This run uses the ASAP7 PDK with modified .lib files. The gates' delay, capacitance and power values were changed, so the results differ from those of the original ASAP7. The other PDK files (.lef, .gds, wire RC) are unchanged.

[src/rtl/pipeline_hazard_ctrl.sv]
// Hazard/stall sequencer for the five-stage RV32I pipeline: load-use bubbles,
// taken-branch flushes, data-memory wait freeze with watchdog, and perf counters.
module pipeline_hazard_ctrl #(
    parameter int unsigned MEM_TIMEOUT = 255
) (
    input  logic        clk,
    input  logic        rst,
    input  logic [4:0]  id_rs1,
    input  logic [4:0]  id_rs2,
    input  logic        id_uses_rs1,
    input  logic        id_uses_rs2,
    input  logic [4:0]  idex_rd,
    input  logic        idex_mem_read,
    input  logic        ex_branch_taken,
    input  logic        dmem_req,
    input  logic        dmem_ready,
    input  logic        fault_clear,
    output logic        pc_en,
    output logic        ifid_en,
    output logic        ifid_flush,
    output logic        idex_en,
    output logic        idex_flush,
    output logic        exmem_en,
    output logic        memwb_en,
    output logic        mem_fault,
    output logic [1:0]  state_out,
    output logic [31:0] stall_cycles,
    output logic [15:0] flush_count
);

    typedef enum logic [1:0] {
        S_RUN      = 2'd0,
        S_MEM_WAIT = 2'd1,
        S_FAULT    = 2'd2
    } state_t;

    state_t      state;
    logic [15:0] wait_cnt;
    logic        mw;
    logic        lu;
    logic        at_limit;
    logic        flush_evt;

    assign mw       = dmem_req & ~dmem_ready;
    assign lu       = idex_mem_read & (idex_rd != 5'd0) &
                      ((id_uses_rs1 & (id_rs1 == idex_rd)) |
                       (id_uses_rs2 & (id_rs2 == idex_rd)));
    assign at_limit = (wait_cnt == 16'(MEM_TIMEOUT));
    assign state_out = state;

    // RUN and the MEM_WAIT release cycle share one resolution path; the only
    // difference is that a wait in MEM_WAIT may trip the watchdog.
    always_comb begin
        pc_en      = 1'b1;
        ifid_en    = 1'b1;
        ifid_flush = 1'b0;
        idex_en    = 1'b1;
        idex_flush = 1'b0;
        exmem_en   = 1'b1;
        memwb_en   = 1'b1;
        mem_fault  = 1'b0;
        flush_evt  = 1'b0;
        if (rst) begin
            ifid_flush = 1'b1;
            idex_flush = 1'b1;
        end else if (state == S_FAULT) begin
            pc_en      = 1'b0;
            ifid_flush = 1'b1;
            idex_flush = 1'b1;
            exmem_en   = 1'b0;
        end else if (mw) begin
            pc_en     = 1'b0;
            ifid_en   = 1'b0;
            idex_en   = 1'b0;
            exmem_en  = 1'b0;
            memwb_en  = 1'b0;
            mem_fault = (state == S_MEM_WAIT) && at_limit;
        end else if (ex_branch_taken) begin
            // The ID instruction is wrong-path, so any load-use on it is moot.
            ifid_flush = 1'b1;
            idex_flush = 1'b1;
            flush_evt  = 1'b1;
        end else if (lu) begin
            pc_en      = 1'b0;
            ifid_en    = 1'b0;
            idex_flush = 1'b1;
        end
    end

    always_ff @(posedge clk) begin
        if (rst) begin
            state        <= S_RUN;
            wait_cnt     <= 16'd0;
            stall_cycles <= 32'd0;
            flush_count  <= 16'd0;
        end else begin
            if (!pc_en && (stall_cycles != 32'hFFFF_FFFF))
                stall_cycles <= stall_cycles + 32'd1;
            if (flush_evt && (flush_count != 16'hFFFF))
                flush_count <= flush_count + 16'd1;
            case (state)
                S_RUN: begin
                    if (mw) begin
                        state    <= S_MEM_WAIT;
                        wait_cnt <= 16'd1;
                    end
                end
                S_MEM_WAIT: begin
                    if (!mw)
                        state <= S_RUN;
                    else if (at_limit)
                        state <= S_FAULT;
                    else
                        wait_cnt <= wait_cnt + 16'd1;
                end
                S_FAULT: begin
                    if (fault_clear)
                        state <= S_RUN;
                end
                default: state <= S_RUN;
            endcase
        end
    end

endmodule

[config.mk]
export PLATFORM = asap7
export DESIGN_NAME = pipeline_hazard_ctrl
export DESIGN_NICKNAME = d
export VERILOG_FILES = /design/src/rtl/pipeline_hazard_ctrl.sv
export SDC_FILE = /design/constraint.sdc
export NUM_CORES = 1
export LEC_CHECK = 0
export BC_NLDM_LIB_FILES = /design/modified/asap7sc7p5t_AO_RVT_FF_nldm_211120.lib /design/modified/asap7sc7p5t_INVBUF_RVT_FF_nldm_220122.lib /design/modified/asap7sc7p5t_OA_RVT_FF_nldm_211120.lib /design/modified/asap7sc7p5t_SIMPLE_RVT_FF_nldm_211120.lib /design/modified/asap7sc7p5t_SEQ_RVT_FF_nldm_220123.lib
export BUFFER_PORTS_ARGS = -buffer_cell BUFx2_ASAP7_75t_R
export CAP_MARGIN = 5
export CELL_PAD_IN_SITES_DETAIL_PLACEMENT = 1
export CELL_PAD_IN_SITES_GLOBAL_PLACEMENT = 1
export CORE_UTILIZATION = 35
export CORNER = BC
export CTS_CLUSTER_DIAMETER = 40
export DETAILED_ROUTE_END_ITERATION = 6
export PLACE_DENSITY_LB_ADDON = 0.1
export RECOVER_POWER = 100
export SLEW_MARGIN = 15
export SYNTH_ARGS = -nofsm -noshare
export SYNTH_HDL_FRONTEND = slang
export SYNTH_SLANG_ARGS = --single-unit
[constraint.sdc]
# times in ps, capacitances in fF
create_clock -name clk -period 510 [get_ports clk]
set_clock_uncertainty 5 [all_clocks]
set_input_delay 102 -clock clk [delete_from_list [all_inputs] [get_ports clk]]
set_output_delay 102 -clock clk [all_outputs]
set_load 5 [all_outputs]
[asap7_excerpts/config.mk]
# Some lines of asap7/config.mk
# A value set with ?= is a default, which the design's own settings replace.
export DONT_USE_CELLS          = *x1p*_ASAP7* *xp*_ASAP7*
export DONT_USE_CELLS          += SDF* ICG*
export IO_PLACER_H             ?= M4
export IO_PLACER_V             ?= M5
export PLACE_DENSITY ?= 0.60
export MIN_ROUTING_LAYER       ?= M2
export MIN_CLK_ROUTING_LAYER   ?= M4
export MAX_ROUTING_LAYER       ?= M7
[asap7_excerpts/tech.lef]
# Some lines of asap7/lef/asap7_tech_1x_201209.lef
LAYER M2
  TYPE ROUTING ;
  DIRECTION HORIZONTAL ;
  WIDTH 0.018 ;
  PITCH 0.045 0.036 ;
END M2
LAYER M3
  TYPE ROUTING ;
  DIRECTION VERTICAL ;
  PITCH 0.036 ;
  WIDTH 0.018 ;
END M3
LAYER M4
  TYPE ROUTING ;
  DIRECTION HORIZONTAL ;
  PITCH 0.048 ;
  WIDTH 0.024 ;
END M4
LAYER M5
  TYPE ROUTING ;
  DIRECTION VERTICAL ;
  PITCH 0.048 ;
  WIDTH 0.024 ;
END M5
LAYER M6
  TYPE ROUTING ;
  DIRECTION HORIZONTAL ;
  PITCH 0.064 ;
  WIDTH 0.032 ;
END M6
LAYER M7
  TYPE ROUTING ;
  DIRECTION VERTICAL ;
  PITCH 0.064 ;
  WIDTH 0.032 ;
  TYPE ROUTING ;
  DIRECTION VERTICAL ;
END M7
# Some lines of asap7/lef/asap7sc7p5t_28_R_1x_220121a.lef
SITE asap7sc7p5t
  CLASS CORE ;
  SIZE 0.054 BY 0.270 ;
END asap7sc7p5t
[asap7_excerpts/setRC.tcl]
# Some lines of asap7/setRC.tcl
# kohm/um and fF/um, for estimates until the routed wires are extracted.
set_layer_rc -layer M2 -resistance 4.62311E-02 -capacitance 1.84542E-01
set_layer_rc -layer M3 -resistance 3.63251E-02 -capacitance 1.53955E-01
set_layer_rc -layer M4 -resistance 2.03083E-02 -capacitance 1.89434E-01
set_layer_rc -layer M5 -resistance 1.93005E-02 -capacitance 1.71593E-01
set_layer_rc -layer M6 -resistance 1.18619E-02 -capacitance 1.76146E-01
set_layer_rc -layer M7 -resistance 1.25311E-02 -capacitance 1.47030E-01
set_wire_rc -signal -resistance 3.23151E-02 -capacitance 1.73323E-01
set_wire_rc -clock -resistance 5.13971E-02 -capacitance 1.44549E-01
[asap7_excerpts/modified/cells.lib]
/* modified .lib: these are not the original PDK's values */
/* Excerpt of the modified library that the flow read. It holds, for a selection of cell families,
   the type with the most instances after synthesis (run 1). Some cells of the worst setup path
   after synthesis (run 1) are included. Delay tables are given for some arcs of that path, cut to
   the rows and columns near its slews and loads. Further tables are examples, with their first few
   index points only. Units and nominal conditions, the same in each file, are given once. Other
   cells, attributes and tables are omitted. */
/* /design/modified/asap7sc7p5t_AO_RVT_FF_nldm_211120.lib (modified) */
library (asap7sc7p5t_AO_RVT_FF_nldm_211120) {
  delay_model : table_lookup;
  capacitive_load_unit (1,ff);
  leakage_power_unit : "1pW";
  time_unit : "1ps";
  voltage_unit : "1V";
  nom_voltage : 0.77;
  lu_table_template (delay_template_7x7_x1) {
    variable_1 : input_net_transition;
    variable_2 : total_output_net_capacitance;
  }
  cell (AO21x1_ASAP7_75t_R) {
    area : 0.08748;
    leakage_power () {
      value : 100.879;
    }
    pin (Y) {
      direction : output;
      function : "(A1 * A2) + (B)";
      max_capacitance : 46.08;
      timing () {
        related_pin : "A2";
        timing_sense : positive_unate;
        timing_type : combinational;
        cell_fall (delay_template_7x7_x1) {
          index_1 ("5, 10");
          index_2 ("1.44, 2.88, 5.76");
          values ( \
            "12.8667, 15.9615, 21.6194", \
            "13.9868, 17.0718, 22.7362" \
          );
        }
      }
    }
    pin (A1) {
      direction : input;
      capacitance : 0.576607;
      rise_capacitance : 0.576607;
      fall_capacitance : 0.568785;
    }
    pin (A2) {
      direction : input;
      capacitance : 0.589781;
      rise_capacitance : 0.589781;
      fall_capacitance : 0.589621;
    }
    pin (B) {
      direction : input;
      capacitance : 0.590051;
      rise_capacitance : 0.582941;
      fall_capacitance : 0.590051;
    }
  }
}
/* /design/modified/asap7sc7p5t_INVBUF_RVT_FF_nldm_220122.lib (modified) */
library (asap7sc7p5t_INVBUF_RVT_FF_nldm_211120) {
  lu_table_template (delay_template_7x7_x1) {
    variable_1 : input_net_transition;
    variable_2 : total_output_net_capacitance;
  }
  cell (BUFx2_ASAP7_75t_R) {
    area : 0.0729;
    leakage_power () {
      value : 116.551;
    }
    pin (Y) {
      direction : output;
      function : "A";
      max_capacitance : 92.16;
      timing () {
        related_pin : "A";
        timing_sense : positive_unate;
        timing_type : combinational;
        cell_rise (delay_template_7x7_x1) {
          index_1 ("10, 20, 40");
          index_2 ("2.88, 5.76, 11.52, 23.04");
          values ( \
            "13.0119, 16.2127, 22.2644, 34.1599", \
            "15.1322, 18.3249, 24.3757, 36.2797", \
            "18.0835, 21.2867, 27.3953, 39.3045" \
          );
        }
      }
    }
    pin (A) {
      direction : input;
      capacitance : 0.461634;
      rise_capacitance : 0.461634;
      fall_capacitance : 0.461365;
    }
  }
  cell (INVx1_ASAP7_75t_R) {
    area : 0.04374;
    leakage_power () {
      value : 48.272;
    }
    pin (Y) {
      direction : output;
      function : "!A";
      max_capacitance : 46.08;
      timing () {
        related_pin : "A";
        timing_sense : negative_unate;
        timing_type : combinational;
        cell_rise (delay_template_7x7_x1) {
          index_1 ("5, 10, 20, 40");
          index_2 ("1.44, 2.88");
          values ( \
            "5.8976, 9.07904", \
            "7.2811, 10.4482", \
            "9.59032, 13.3417", \
            "12.7705, 17.7958" \
          );
        }
      }
    }
    pin (A) {
      direction : input;
      capacitance : 0.629019;
      rise_capacitance : 0.628984;
      fall_capacitance : 0.629019;
    }
  }
}
/* /design/modified/asap7sc7p5t_OA_RVT_FF_nldm_211120.lib (modified) */
library (asap7sc7p5t_OA_RVT_FF_nldm_211120) {
  lu_table_template (delay_template_7x7_x1) {
    variable_1 : input_net_transition;
    variable_2 : total_output_net_capacitance;
  }
  power_lut_template (power_template_7x7_x1) {
    variable_1 : input_transition_time;
    variable_2 : total_output_net_capacitance;
  }
  cell (OA21x2_ASAP7_75t_R) {
    area : 0.10206;
    pin (Y) {
      direction : output;
      function : "(A1 * B) + (A2 * B)";
      max_capacitance : 92.16;
      timing () {
        related_pin : "A2";
        timing_sense : positive_unate;
        timing_type : combinational;
        cell_fall (delay_template_7x7_x1) {
          index_1 ("10, 20, 40");
          index_2 ("1.44, 2.88");
          values ( \
            "18.105, 20.5147", \
            "21.0749, 23.4963", \
            "25.7185, 28.2407" \
          );
        }
      }
    }
    pin (A1) {
      direction : input;
      capacitance : 0.500869;
      rise_capacitance : 0.494197;
      fall_capacitance : 0.500869;
    }
    pin (A2) {
      direction : input;
      capacitance : 0.525277;
      rise_capacitance : 0.525277;
      fall_capacitance : 0.525221;
    }
    pin (B) {
      direction : input;
      capacitance : 0.51542;
      rise_capacitance : 0.51542;
      fall_capacitance : 0.509694;
    }
  }
  cell (OAI21x1_ASAP7_75t_R) {
    area : 0.11664;
    leakage_power () {
      value : 145.604;
    }
    pin (Y) {
      direction : output;
      function : "(!A1 * !A2) + (!B)";
      max_capacitance : 46.08;
      internal_power () {
        related_pin : "B";
        when : "(!A1 * A2)";
        rise_power (power_template_7x7_x1) {
          index_1 ("5, 10");
          index_2 ("0.72, 1.44");
          values ( \
            "0.358665, 0.3656", \
            "0.350356, 0.354541" \
          );
        }
      }
    }
    pin (A1) {
      direction : input;
      capacitance : 1.00376;
      rise_capacitance : 1.00376;
      fall_capacitance : 0.992185;
    }
    pin (A2) {
      direction : input;
      capacitance : 0.873925;
      rise_capacitance : 0.872864;
      fall_capacitance : 0.873925;
    }
    pin (B) {
      direction : input;
      capacitance : 1.1169;
      rise_capacitance : 1.1164;
      fall_capacitance : 1.1169;
    }
  }
}
/* /design/modified/asap7sc7p5t_SIMPLE_RVT_FF_nldm_211120.lib (modified) */
library (asap7sc7p5t_SIMPLE_RVT_FF_nldm_250407) {
  lu_table_template (delay_template_7x7) {
    variable_1 : input_net_transition;
    variable_2 : total_output_net_capacitance;
  }
  power_lut_template (power_template_7x7) {
    variable_1 : input_transition_time;
    variable_2 : total_output_net_capacitance;
  }
  cell (AND3x1_ASAP7_75t_R) {
    area : 0.08748;
    cell_leakage_power : 58.6789;
    leakage_power () {
      value : 58.6789;
    }
    pin (Y) {
      direction : output;
      function : "(A * B * C)";
      max_capacitance : 46.08;
      timing () {
        related_pin : "C";
        timing_sense : positive_unate;
        timing_type : combinational;
        cell_fall (delay_template_7x7) {
          index_1 ("10, 20");
          index_2 ("0.72, 1.44, 2.88");
          values ( \
            "18.6058, 21.3763, 26.4002", \
            "22.6839, 25.5002, 30.5689" \
          );
        }
      }
      internal_power () {
        related_pin : "C";
        rise_power (power_template_7x7) {
          index_1 ("5, 10");
          index_2 ("0.72, 1.44");
          values ( \
            "0.322291, 0.331044", \
            "0.312788, 0.321446" \
          );
        }
      }
    }
    pin (A) {
      direction : input;
      capacitance : 0.627189;
      rise_capacitance : 0.626325;
      fall_capacitance : 0.627189;
    }
    pin (B) {
      direction : input;
      capacitance : 0.587949;
      rise_capacitance : 0.587949;
      fall_capacitance : 0.577225;
    }
    pin (C) {
      direction : input;
      capacitance : 0.6196;
      rise_capacitance : 0.6196;
      fall_capacitance : 0.608139;
    }
  }
  cell (NAND2x1_ASAP7_75t_R) {
    area : 0.08748;
    cell_leakage_power : 70.1019;
    leakage_power () {
      value : 70.1019;
    }
    pin (Y) {
      direction : output;
      function : "(!A) + (!B)";
      max_capacitance : 46.08;
      timing () {
        related_pin : "A";
        timing_sense : negative_unate;
        timing_type : combinational;
        cell_rise (delay_template_7x7) {
          index_1 ("5, 10, 20");
          index_2 ("0.72, 1.44, 2.88");
          values ( \
            "7.13454, 8.97662, 12.5574", \
            "8.64246, 10.4955, 14.1007", \
            "11.3108, 13.5156, 17.2629" \
          );
        }
      }
    }
    pin (A) {
      direction : input;
      capacitance : 1.13293;
      rise_capacitance : 1.13293;
      fall_capacitance : 1.09758;
    }
    pin (B) {
      direction : input;
      capacitance : 1.13458;
      rise_capacitance : 1.13289;
      fall_capacitance : 1.13458;
    }
  }
  cell (NOR2x1_ASAP7_75t_R) {
    area : 0.08748;
    cell_leakage_power : 77.0665;
    leakage_power () {
      value : 77.0665;
    }
    pin (Y) {
      direction : output;
      function : "(!A * !B)";
      max_capacitance : 46.08;
      timing () {
        related_pin : "A";
        timing_sense : negative_unate;
        timing_type : combinational;
        cell_rise (delay_template_7x7) {
          index_1 ("5, 10, 20");
          index_2 ("0.72, 1.44");
          values ( \
            "9.33562, 11.9348", \
            "11.0125, 13.6947", \
            "13.1729, 16.3707" \
          );
        }
      }
    }
    pin (A) {
      direction : input;
      capacitance : 0.99139;
      rise_capacitance : 0.958003;
      fall_capacitance : 0.99139;
    }
    pin (B) {
      direction : input;
      capacitance : 1.00481;
      rise_capacitance : 1.00481;
      fall_capacitance : 1.00303;
    }
  }
  cell (OR3x1_ASAP7_75t_R) {
    area : 0.08748;
    cell_leakage_power : 70.6225;
    leakage_power () {
      value : 70.6225;
    }
    pin (Y) {
      direction : output;
      function : "(A) + (B) + (C)";
      max_capacitance : 46.08;
    }
    pin (A) {
      direction : input;
      capacitance : 0.575252;
      rise_capacitance : 0.575252;
      fall_capacitance : 0.574171;
    }
    pin (B) {
      direction : input;
      capacitance : 0.539605;
      rise_capacitance : 0.529285;
      fall_capacitance : 0.539605;
    }
    pin (C) {
      direction : input;
      capacitance : 0.568716;
      rise_capacitance : 0.557183;
      fall_capacitance : 0.568716;
    }
  }
  cell (OR4x1_ASAP7_75t_R) {
    area : 0.10206;
    pin (Y) {
      direction : output;
      function : "(A) + (B) + (C) + (D)";
      max_capacitance : 46.08;
      timing () {
        related_pin : "D";
        timing_sense : positive_unate;
        timing_type : combinational;
        cell_fall (delay_template_7x7) {
          index_1 ("5, 10");
          index_2 ("0.72, 1.44");
          values ( \
            "35.6684, 39.6971", \
            "36.7814, 40.8072" \
          );
        }
      }
    }
    pin (A) {
      direction : input;
      capacitance : 0.578098;
      rise_capacitance : 0.578098;
      fall_capacitance : 0.576734;
    }
    pin (B) {
      direction : input;
      capacitance : 0.540008;
      rise_capacitance : 0.529887;
      fall_capacitance : 0.540008;
    }
    pin (C) {
      direction : input;
      capacitance : 0.538854;
      rise_capacitance : 0.527706;
      fall_capacitance : 0.538854;
    }
    pin (D) {
      direction : input;
      capacitance : 0.55479;
      rise_capacitance : 0.54267;
      fall_capacitance : 0.55479;
    }
  }
  cell (XNOR2x2_ASAP7_75t_R) {
    area : 0.16038;
    cell_leakage_power : 239.266;
    leakage_power () {
      value : 239.266;
    }
    pin (Y) {
      direction : output;
      function : "(A * B) + (!A * !B)";
      max_capacitance : 92.16;
      timing () {
        related_pin : "A";
        timing_sense : non_unate;
        timing_type : combinational;
        cell_rise (delay_template_7x7) {
          index_1 ("5, 10");
          index_2 ("1.44, 2.88, 5.76");
          values ( \
            "21.3574, 23.6928, 27.8857", \
            "22.5474, 24.8884, 29.0771" \
          );
        }
      }
    }
    pin (A) {
      direction : input;
      capacitance : 0.898259;
      rise_capacitance : 0.892939;
      fall_capacitance : 0.898259;
    }
    pin (B) {
      direction : input;
      capacitance : 0.841902;
      rise_capacitance : 0.841902;
      fall_capacitance : 0.76212;
    }
  }
}
/* /design/modified/asap7sc7p5t_SEQ_RVT_FF_nldm_220123.lib (modified) */
library (asap7sc7p5t_SEQ_RVT_FF_nldm_220123) {
  lu_table_template (delay_template_7x7) {
    variable_1 : input_net_transition;
    variable_2 : total_output_net_capacitance;
  }
  power_lut_template (passive_power_template_7x1) {
    variable_1 : input_transition_time;
  }
  cell (DFFHQNx1_ASAP7_75t_R) {
    area : 0.2916;
    leakage_power () {
      value : 170.289;
    }
    pin (QN) {
      direction : output;
      function : "IQN";
      max_capacitance : 46.08;
      timing () {
        related_pin : "CLK";
        timing_sense : non_unate;
        timing_type : rising_edge;
        cell_rise (delay_template_7x7) {
          index_1 ("5, 10, 20");
          index_2 ("0.72, 1.44, 2.88");
          values ( \
            "38.4806, 42.2783, 48.4875", \
            "40.2737, 44.026, 50.2423", \
            "43.1965, 46.9965, 53.2046" \
          );
        }
      }
    }
    pin (CLK) {
      direction : input;
      capacitance : 0.433268;
      rise_capacitance : 0.429483;
      fall_capacitance : 0.433268;
      internal_power () {
        when : "(!D * !QN)";
        fall_power (passive_power_template_7x1) {
          index_1 ("5, 10, 20");
          values ( \
            "0.729938, 0.724046, 0.718802" \
          );
        }
      }
    }
    pin (D) {
      direction : input;
      capacitance : 0.51572;
      rise_capacitance : 0.51572;
      fall_capacitance : 0.513982;
    }
    ff (IQN,IQNN) {
      clocked_on : "CLK";
      next_state : "!D";
    }
  }
}
Results with the modified .lib:
* Word level (Yosys, flattened, before mapping)
Index checks and enable logic that the tools add are counted.
Operators by class: bitwise operators 7, eq/ne operators 12, add/subtract/negate cells 3, muxes and demuxes 35, reduce and logical (&&, ||, !) cells 9
Operator list (count):
- 16-bit 2-to-1 mux | 3
- 16-bit by 1-bit adder with 16-bit output, second input constant | 2
- 32-bit by 1-bit adder with 32-bit output, second input constant | 1
- 32-bit inequality test, second input constant | 1
- 16-bit one-hot mux with 2 select lines | 1
- 1-bit 2-to-1 mux | 26
- 16-bit by 8-bit equality test with 1-bit output, second input constant | 1
- 16-bit inequality test, second input constant | 1
- 5-bit equality test | 2
- 2-bit 2-to-1 mux | 4
- 2-bit inequality test, second input constant | 4
- 2-bit one-hot mux with 3 select lines | 1
- 1-bit bitwise AND | 5
- 5-bit nonzero test | 1
- 4-bit AND reduction | 1
- 1-bit logical AND | 3
- 3-bit inequality test, second input constant | 1
- 3-bit AND reduction | 1
- 2-bit by 1-bit equality test with 1-bit output, second input constant | 1
- 2-bit equality test, second input constant | 1
- 2-bit zero test | 1
- 2-bit nonzero test | 1
- 1-bit zero test | 1
- 1-bit NOT | 1
- 1-bit OR | 1
Storage, ports and cells: register bits after elaboration 66, word-level logic and storage cells 70

* Logic depth before layout (Yosys ltp)
Gate-level depths: netlist (run 1).
word-level depth 11, mapped depth 10, gate-level depth less buffers 7

* Least setup slack after synthesis (run 1)
OpenSTA, ideal clock, no wires.
path kind in2out, from input idex_rd[4], to output pc_en, data arrival time 245.1 ps, slack 157.9 ps, stages on the path 7, cell sequence OR4x1 > OA21x2 > AND3x1 > AO21x1 > INVx1 > BUFx2 > BUFx2
On the way: word-level cells in the longest chain between the ends 9, elaborated cells on any way between the ends 13
RTL lines:
- start: declaration | RTL line 12 | input logic [4:0] idex_rd,
- 5-bit equality test (on tied branches) | RTL line 46, 47
- 1-bit bitwise AND (on tied branches) | RTL line 46, 47
- 1-bit OR | RTL line 46 | ((id_uses_rs1 & (id_rs1 == idex_rd)) |
- 1-bit bitwise AND * | RTL line 45 | assign lu = idex_mem_read & (idex_rd != 5'd0) &
- 1-bit 2-to-1 mux * | RTL line 83 | end else if (lu) begin
- 1-bit 2-to-1 mux * | RTL line 78 | end else if (ex_branch_taken) begin
- 1-bit 2-to-1 mux * | RTL line 71 | end else if (mw) begin
- 1-bit 2-to-1 mux * | RTL line 66 | end else if (state == S_FAULT) begin
- 1-bit 2-to-1 mux * | RTL line 63 | if (rst) begin
- end: declaration | RTL line 18 | output logic pc_en,
Every way passes the cells marked *; elsewhere a longest branch is shown, timed or not.

* Final worst setup path (run 1)
from register wait_cnt[0], to output mem_fault
On the way: word-level cells in the longest chain between the ends 5
RTL lines:
- start: declaration | RTL line 38 | logic [15:0] wait_cnt;
- start signal: assignment | RTL line 114 | wait_cnt <= wait_cnt + 16'd1;
- 16-bit by 8-bit equality test with 1-bit output | RTL line 48 | assign at_limit = (wait_cnt == 16'(MEM_TIMEOUT));
- 1-bit logical AND | RTL line 77 | mem_fault = (state == S_MEM_WAIT) && at_limit;
- 1-bit 2-to-1 mux | RTL line 71
- 1-bit 2-to-1 mux | RTL line 66
- 1-bit 2-to-1 mux | RTL line 63
- end: declaration | RTL line 25 | output logic mem_fault,
No other way between the ends.

* Use of the excerpt's cells after synthesis (run 1)
Cells by type:
- DFFHQNx1 | count 66, total area 19.246 µm²
- INVx1 | count 60, total area 2.624 µm²
- BUFx2 | count 36, total area 2.624 µm²
- AND3x1 | count 35, total area 3.062 µm²
- OR3x1 | count 30, total area 2.624 µm²
- OR4x1 | count 27, total area 2.756 µm²
- OAI21x1 | count 26, total area 3.033 µm²
- NAND2x1 | count 17, total area 1.487 µm²
- XNOR2x2 | count 13, total area 2.085 µm²
- NOR2x1 | count 11, total area 0.962 µm²
- AO21x1 | count 10, total area 0.875 µm²
- OA21x2 | count 8, total area 0.816 µm²
- other types (15) | count 82, total area 9.871 µm²
- total | count 421, total area 52.065 µm²

* Cell delays on the worst setup path before layout (run 1)
OpenSTA, ideal clock, no wires.
Start of the path: path kind in2out, input arrival 102.0 ps
Arc by arc:
- OR4x1 | timing arc D -> Y, transitions fall -> fall, input slew 0.0 ps, output load 0.53 fF, arc delay 33.5 ps
- OA21x2 | timing arc A2 -> Y, transitions fall -> fall, input slew 12.5 ps, output load 2.35 fF, arc delay 20.4 ps
- AND3x1 | timing arc C -> Y, transitions fall -> fall, input slew 10.3 ps, output load 0.59 fF, arc delay 18.2 ps
- AO21x1 | timing arc A2 -> Y, transitions fall -> fall, input slew 8.2 ps, output load 4.05 fF, arc delay 19.0 ps
- INVx1 | timing arc A -> Y, transitions fall -> rise, input slew 18.7 ps, output load 2.50 fF, arc delay 12.0 ps
- BUFx2 | timing arc A -> Y, transitions rise -> rise, input slew 15.8 ps, output load 6.56 fF, arc delay 18.3 ps
- BUFx2 | timing arc A -> Y, transitions rise -> rise, input slew 17.5 ps, output load 9.60 fF, arc delay 21.8 ps
At the end point: data arrival time 245.1 ps, required time 403.0 ps, slack 157.9 ps

Results with the modified .lib:
==> flow_summary.yaml, run 1 <==
status:
  status: "finished, final reports clean"
clock_tree:
  cts_hold_buf: 0
  htreeDepth: 3
  cts_buffers: 9
  clk_pin_slew_ps: 11
  cts_setup_buffers: 0
  post_cts_resized: 0
  cts_tree: "built"
  cts.sink_count: 66
  clock_latency_ps: 34
  cts_max_path_buffers: 2
  cts-root-buf: "BUFx4"
power_and_ir_drop:
  p_clk_share_pct: 33.5
  p_switching_uw: 78.3
  peakVddDrop_v: 0.000973
  p_sw_share_pct: 23.1
  finalPower_uw: 338
  p_seq_share_pct: 58.6
  p_int_uw: 260
  p_comb_share_pct: 8.0
  power.density_nw_per_um2: 5670
  p_leak_nw: 44.1
yosys:
  ys_ff_latch: 66
  synth_cell_types: 27
  syn_nets: 445
  synth-seq-area-share_pct: 37.0
  yosys_warnings: 1
  synthTopCellsByArea: "DFFHQNx1, AND3x1, OAI21x1"
  syn_avg_cell_area_um2: 0.124
  synth_area_leader_cell: "DFFHQNx1"
  synth_top_area_share_pct: 37.0
  synthCells: 421
  synth_area_um2: 52.1
grt:
  grt_pass1_wl_um: 1780
  grtUsageTotal_pct: 6.97
  busiest_layer: "M2"
  use_m2_pct: 15.9
  use_m4_pct: 2.19
  grt_max_degree: 46
  overflow: 0
  m3_usage_pct: 12.7
  grt_pass1_vias: 3833
finish:
  areaGrowthSynthToFinish_pct: 14.5
  nets: 503
  n_antenna_cell: 0
  drive_above_1_share_pct: 35.5
  regArea_um2: 19.2
  multi_input_area_um2: 27.5
  nFillCells: 931
worst_setup_path:
  worst_setup_path_start_kind: "register"
  path_max_fanout: 6
  end_kind: "output port"
  rrSetupSlack_ps: 134
  path_cells: "OR5x1 > OR4x1 > OR2x2 > NOR2x1 > BUFx2"
  cpPeakStageDelay_ps: 65
  cp.arrival_ps: 269
  worstSetupPathType: "register to output port"
  crit_start: "wait_cnt[0]"
  worstPathRequired_ps: 403
  r2r-start: "stall_cycles[0]"
  cpMaxStageDelayCell: "OR5x1"
sta:
  fmax_mhz: 2660
  finalSetupTns_ps: 0
  maxSlewViolCount: 0
  hold_violations: 0
  tightestPinTransition_ps: 101
  fin_hold_ws_ps: 39.3
  rsz0062_at_grt: "no"
  layout_min_cycle_time_ps: 376
  finalSetupViolCount: 0
  maxSlewHeadroom_pct: 68.6
  period_share_pct: 73.7
route:
  drtAntennaViolNets: 0
  vias: 3815
  drtIter0Drc: 75
  wl_per_cell_um: 1.91
  post-route-drc-count: 0
  drtPass1Iterations: 3
  finalWirelength_um: 1090
  via_per_inst: 6.67
die:
  io_pins: 82
  rows: 44
  fp.dieW_um: 14.2
  dieArea_um2: 202
  start_util_pct: 36.1
  die-height_um: 14.2
  core_area_um2: 144
place:
  dpl.hpwl_um: 816
  port_buffers: 81
  gp_congestion: 0.538
flow_run:
  cap_violations: 0
min_path:
  worstHoldStart: "stall_cycles[14]"
  hold_path_class: "register to register"
==> synth_stat cells <==
library cell / number
DFFHQNx1: 66
INVx1: 60
BUFx2: 36
AND3x1: 35
OR3x1: 30
OR4x1: 27
OAI21x1: 26
NAND2x1: 17
OA211x2: 17
OR2x2: 13
XNOR2x2: 13
AND2x2: 12
OR5x1: 12
NOR2x1: 11
AO21x1: 10
OA21x2: 8
AOI211x1: 6
XOR2x2: 6
NOR3x1: 4
AND4x1: 2
AND5x1: 2
AO31x2: 2
AOI21x1: 2
AND3x2: 1
AO32x1: 1
AOI221x1: 1
BUFx3: 1
==> through the flow <==
step	setup WS, ps	cell area [µm²]	utilization (%)	std cells
global route	121	59.6	41.3	572
floorplan	158	52.1	-	421
detailed placement	133	58.1	40.2	556
global placement	141	58.1	40.2	556
CTS	132	59.6	41.3	572
finish	134	59.6	41.3	572
==> kinds of logic after synthesis <==
logic type,share of synthesized area (%)
AND/OR/NAND/NOR,30.1
buffers and inverters,10.2
AO/OA/AOI/OAI,16.9
flip-flops,37.0
XOR/XNOR,5.85
==> worst max-delay path, delay by kind of cell, from the launching register on <==
family                 cells  cell delay, ps
buffers and inverters      1              16
DFF                        1              57
and+or+nand+nor            4             160
==> final timing paths <==
path              cells after the start          endpoint
hold / removal                        1  stall_cycles[14]
hold reg to reg                       1  stall_cycles[14]
setup / recovery                      5         mem_fault
setup reg to reg                      6  stall_cycles[13]
==> cell usage in the layout, fill, tap and decap left out, types with 3 or more instances in the layout <==
master | netlist | routed
BUFx2 | 36 | 84
DFFHQNx1 | 66 | 66
INVx1 | 60 | 60
AND3x1 | 35 | 35
OR3x1 | 30 | 30
OR4x1 | 27 | 27
OAI21x1 | 26 | 26
NAND2x1 | 17 | 17
OA211x2 | 17 | 17
XNOR2x2 | 13 | 13
OR2x2 | 13 | 13
AND2x2 | 12 | 12
OR5x1 | 12 | 12
NOR2x1 | 11 | 11
AO21x1 | 10 | 10
BUFx4 | 0 | 9
OA21x2 | 8 | 8
AOI211x1 | 6 | 6
XOR2x2 | 6 | 6
NOR3x1 | 4 | 4
BUFx4f | 0 | 3
==> power groups by stage <==
stage | Sequential [mW] | Combinational [mW] | Clock, mW
detailed placement | 0.204 | 0.0272 | 0
floorplan | 0.204 | 0.0205 | 0
global route | 0.198 | 0.0284 | 0.123
CTS | 0.198 | 0.0273 | 0.116
finish | 0.198 | 0.0270 | 0.113
global placement | 0.204 | 0.0271 | 0
==> routing by layer <==
metal / wire length, µm / vias up / part of all wire, %
M1: - / 1557 / -
M2: 481 / 2037 / 44
M3: 483 / 153 / 44
M4: 64 / 68 / 5.9
M5: 61 / 0 / 5.6
M6: 0 / 0 / 0
M7: 0 / - / 0
==> flip-flops by register name, indices dropped and copies added (netlist names) <==
register / flops
wait_cnt: 16
stall_cycles: 32
state_out: 2
flush_count: 16
==> layout make-up <==
cell class	instances	share of cell area (%)
well taps	88	4.31
flip-flops and latches	66	32.3
repair buffers	84	10.3
clock inverters	2	0.196
inverters	60	4.40
clock buffers	14	2.37
multi-input cells	258	46.1
(Power assumes the default switching activity.)
==> inputs of run 2 (changes only) <==
clock period = 350 ps   (was 510 ps; I/O delays follow)
Results with the modified .lib:
==> flow_summary.yaml, run 2 (synthesized netlist as in run 1, its figures left out) <==
status:
  status: "finished, final reports clean"
finish:
  drive_above_1_share_pct: 36.5
  fin_util_pct: 41.6
  nFillCells: 953
  largest_register: "stall_cycles"
  multi_input_area_um2: 27.5
  layout.cells.non_filler: 579
  final_common_cell: "BUFx2"
  areaGrowthSynthToFinish_pct: 15.4
  largest_register_ffs: 32
  reg_top3: "stall_cycles x32, flush_count x16, wait_cnt x16"
  n_antenna_cell: 0
  layout_common_cells: "BUFx2, DFFHQNx1, INVx1"
  regArea_um2: 19.2
  nets: 513
power_and_ir_drop:
  power.density_nw_per_um2: 7860
  peakVddDrop_v: 0.00169
  p_leak_nw: 45.3
  finalPower_uw: 473
die:
  rows: 44
  dieArea_um2: 202
  die-height_um: 14.2
  fp.dieW_um: 14.2
  start_util_pct: 36.1
  io_pins: 82
  core_area_um2: 144
clock_tree:
  cts_buffers: 9
  cts-root-buf: "BUFx4"
  cts_setup_buffers: 0
  post_cts_resized: 0
  cts_hold_buf: 0
  clock_latency_ps: 34
  cts.sink_count: 66
  cts_tree: "built"
  clk_pin_slew_ps: 11
  htreeDepth: 3
  cts_max_path_buffers: 2
place:
  dpl.hpwl_um: 824
  gp_congestion: 0.548
  port_buffers: 81
  dp.cells: 566
worst_setup_path:
  worst_setup_path_start_kind: "register"
  worstSetupPathType: "register to output port"
  end_kind: "output port"
  worstPathRequired_ps: 275
  path_cells: "OR5x1 > OR4x1 > OR2x2 > NOR2x1 > BUFx2"
  cpMaxStageDelayCell: "DFFHQNx1"
  cpPeakStageDelay_ps: 56
  cp.arrival_ps: 252
  path_max_fanout: 6
  worst-path-buf-inv: 1
  path_delay_family: "simple AND/OR/NAND/NOR gates"
min_path:
  hold_path_class: "register to register"
route:
  post-route-drc-count: 0
  wl_per_cell_um: 1.88
  vias: 3831
  via_per_inst: 6.62
  drtAntennaViolNets: 0
  drtPass1Iterations: 4
  drtIter0Drc: 61
  finalWirelength_um: 1090
sta:
  fmax_mhz: 3060
  period_share_pct: 93.5
  finalSetupTns_ps: 0
  tightestPinTransition_ps: 59.5
  maxSlewViolCount: 0
  rsz0062_at_grt: "no"
  layout_min_cycle_time_ps: 327
  hold_violations: 0
  maxSlewHeadroom_pct: 81.4
  fin_hold_ws_ps: 39.1
  finalSetupViolCount: 0
grt:
  grt_pass1_vias: 3850
  grt_max_degree: 46
  grtUsageTotal_pct: 6.96
  overflow: 0
  grt_pass1_wl_um: 1780
flow_run:
  cap_violations: 0
-- run 2: cell types whose count changed in the layout (fill, tap and decap cells not counted) --
cell	before	now
BUFx2	84	92
BUFx3	2	4
INVx2	2	1
BUFx6f	0	1
BUFx4f	3	0
-- run 2: area by class of cell --
cell class	count	area share, %
Multi-Input combinational cell	258	45.7
Inverter	60	4.37
Timing Repair Buffer	94	11.6
Sequential cell	66	32.0
Tap cell	88	4.27
Clock buffer	12	1.89
Clock inverter	1	0.0970
-- run 2: worst paths after layout --
| path | from | endpoint | slack [ps] | cells past startpoint |
|---|---|---|---|---|
| hold reg to reg | stall_cycles[14] | stall_cycles[14] | 39 | 1 |
| setup / recovery | wait_cnt[0] | mem_fault | 23 | 5 |
| setup reg to reg | stall_cycles[1] | stall_cycles[13] | 23 | 8 |
| hold / removal | stall_cycles[14] | stall_cycles[14] | 39 | 1 |
-- run 2: layer usage --
layer  global-route usage [%]  wire, µm  vias up
M1                          -         -     1574
M2                       15.5       464     2033
M3                       12.8       490      160
M4                       3.33        78       64
M5                       2.57        54        0
M6                          0         0        0
M7                          0         0        -
-- run 2: report_power, final --
group	internal, mW	switching [mW]	total [mW]
Clock	0.0615	0.0822	0.144
Sequential	0.287	0.00164	0.288
Combinational	0.0162	0.0242	0.0405
-- run 2: through the flow --
stage	setup slack [ps]	instance area, µm²
floorplan	21.9	52.1
global placement	25.1	59.0
detailed placement	21.5	59.0
CTS	22.1	60.2
global route	9.92	60.1
finish	22.9	60.1
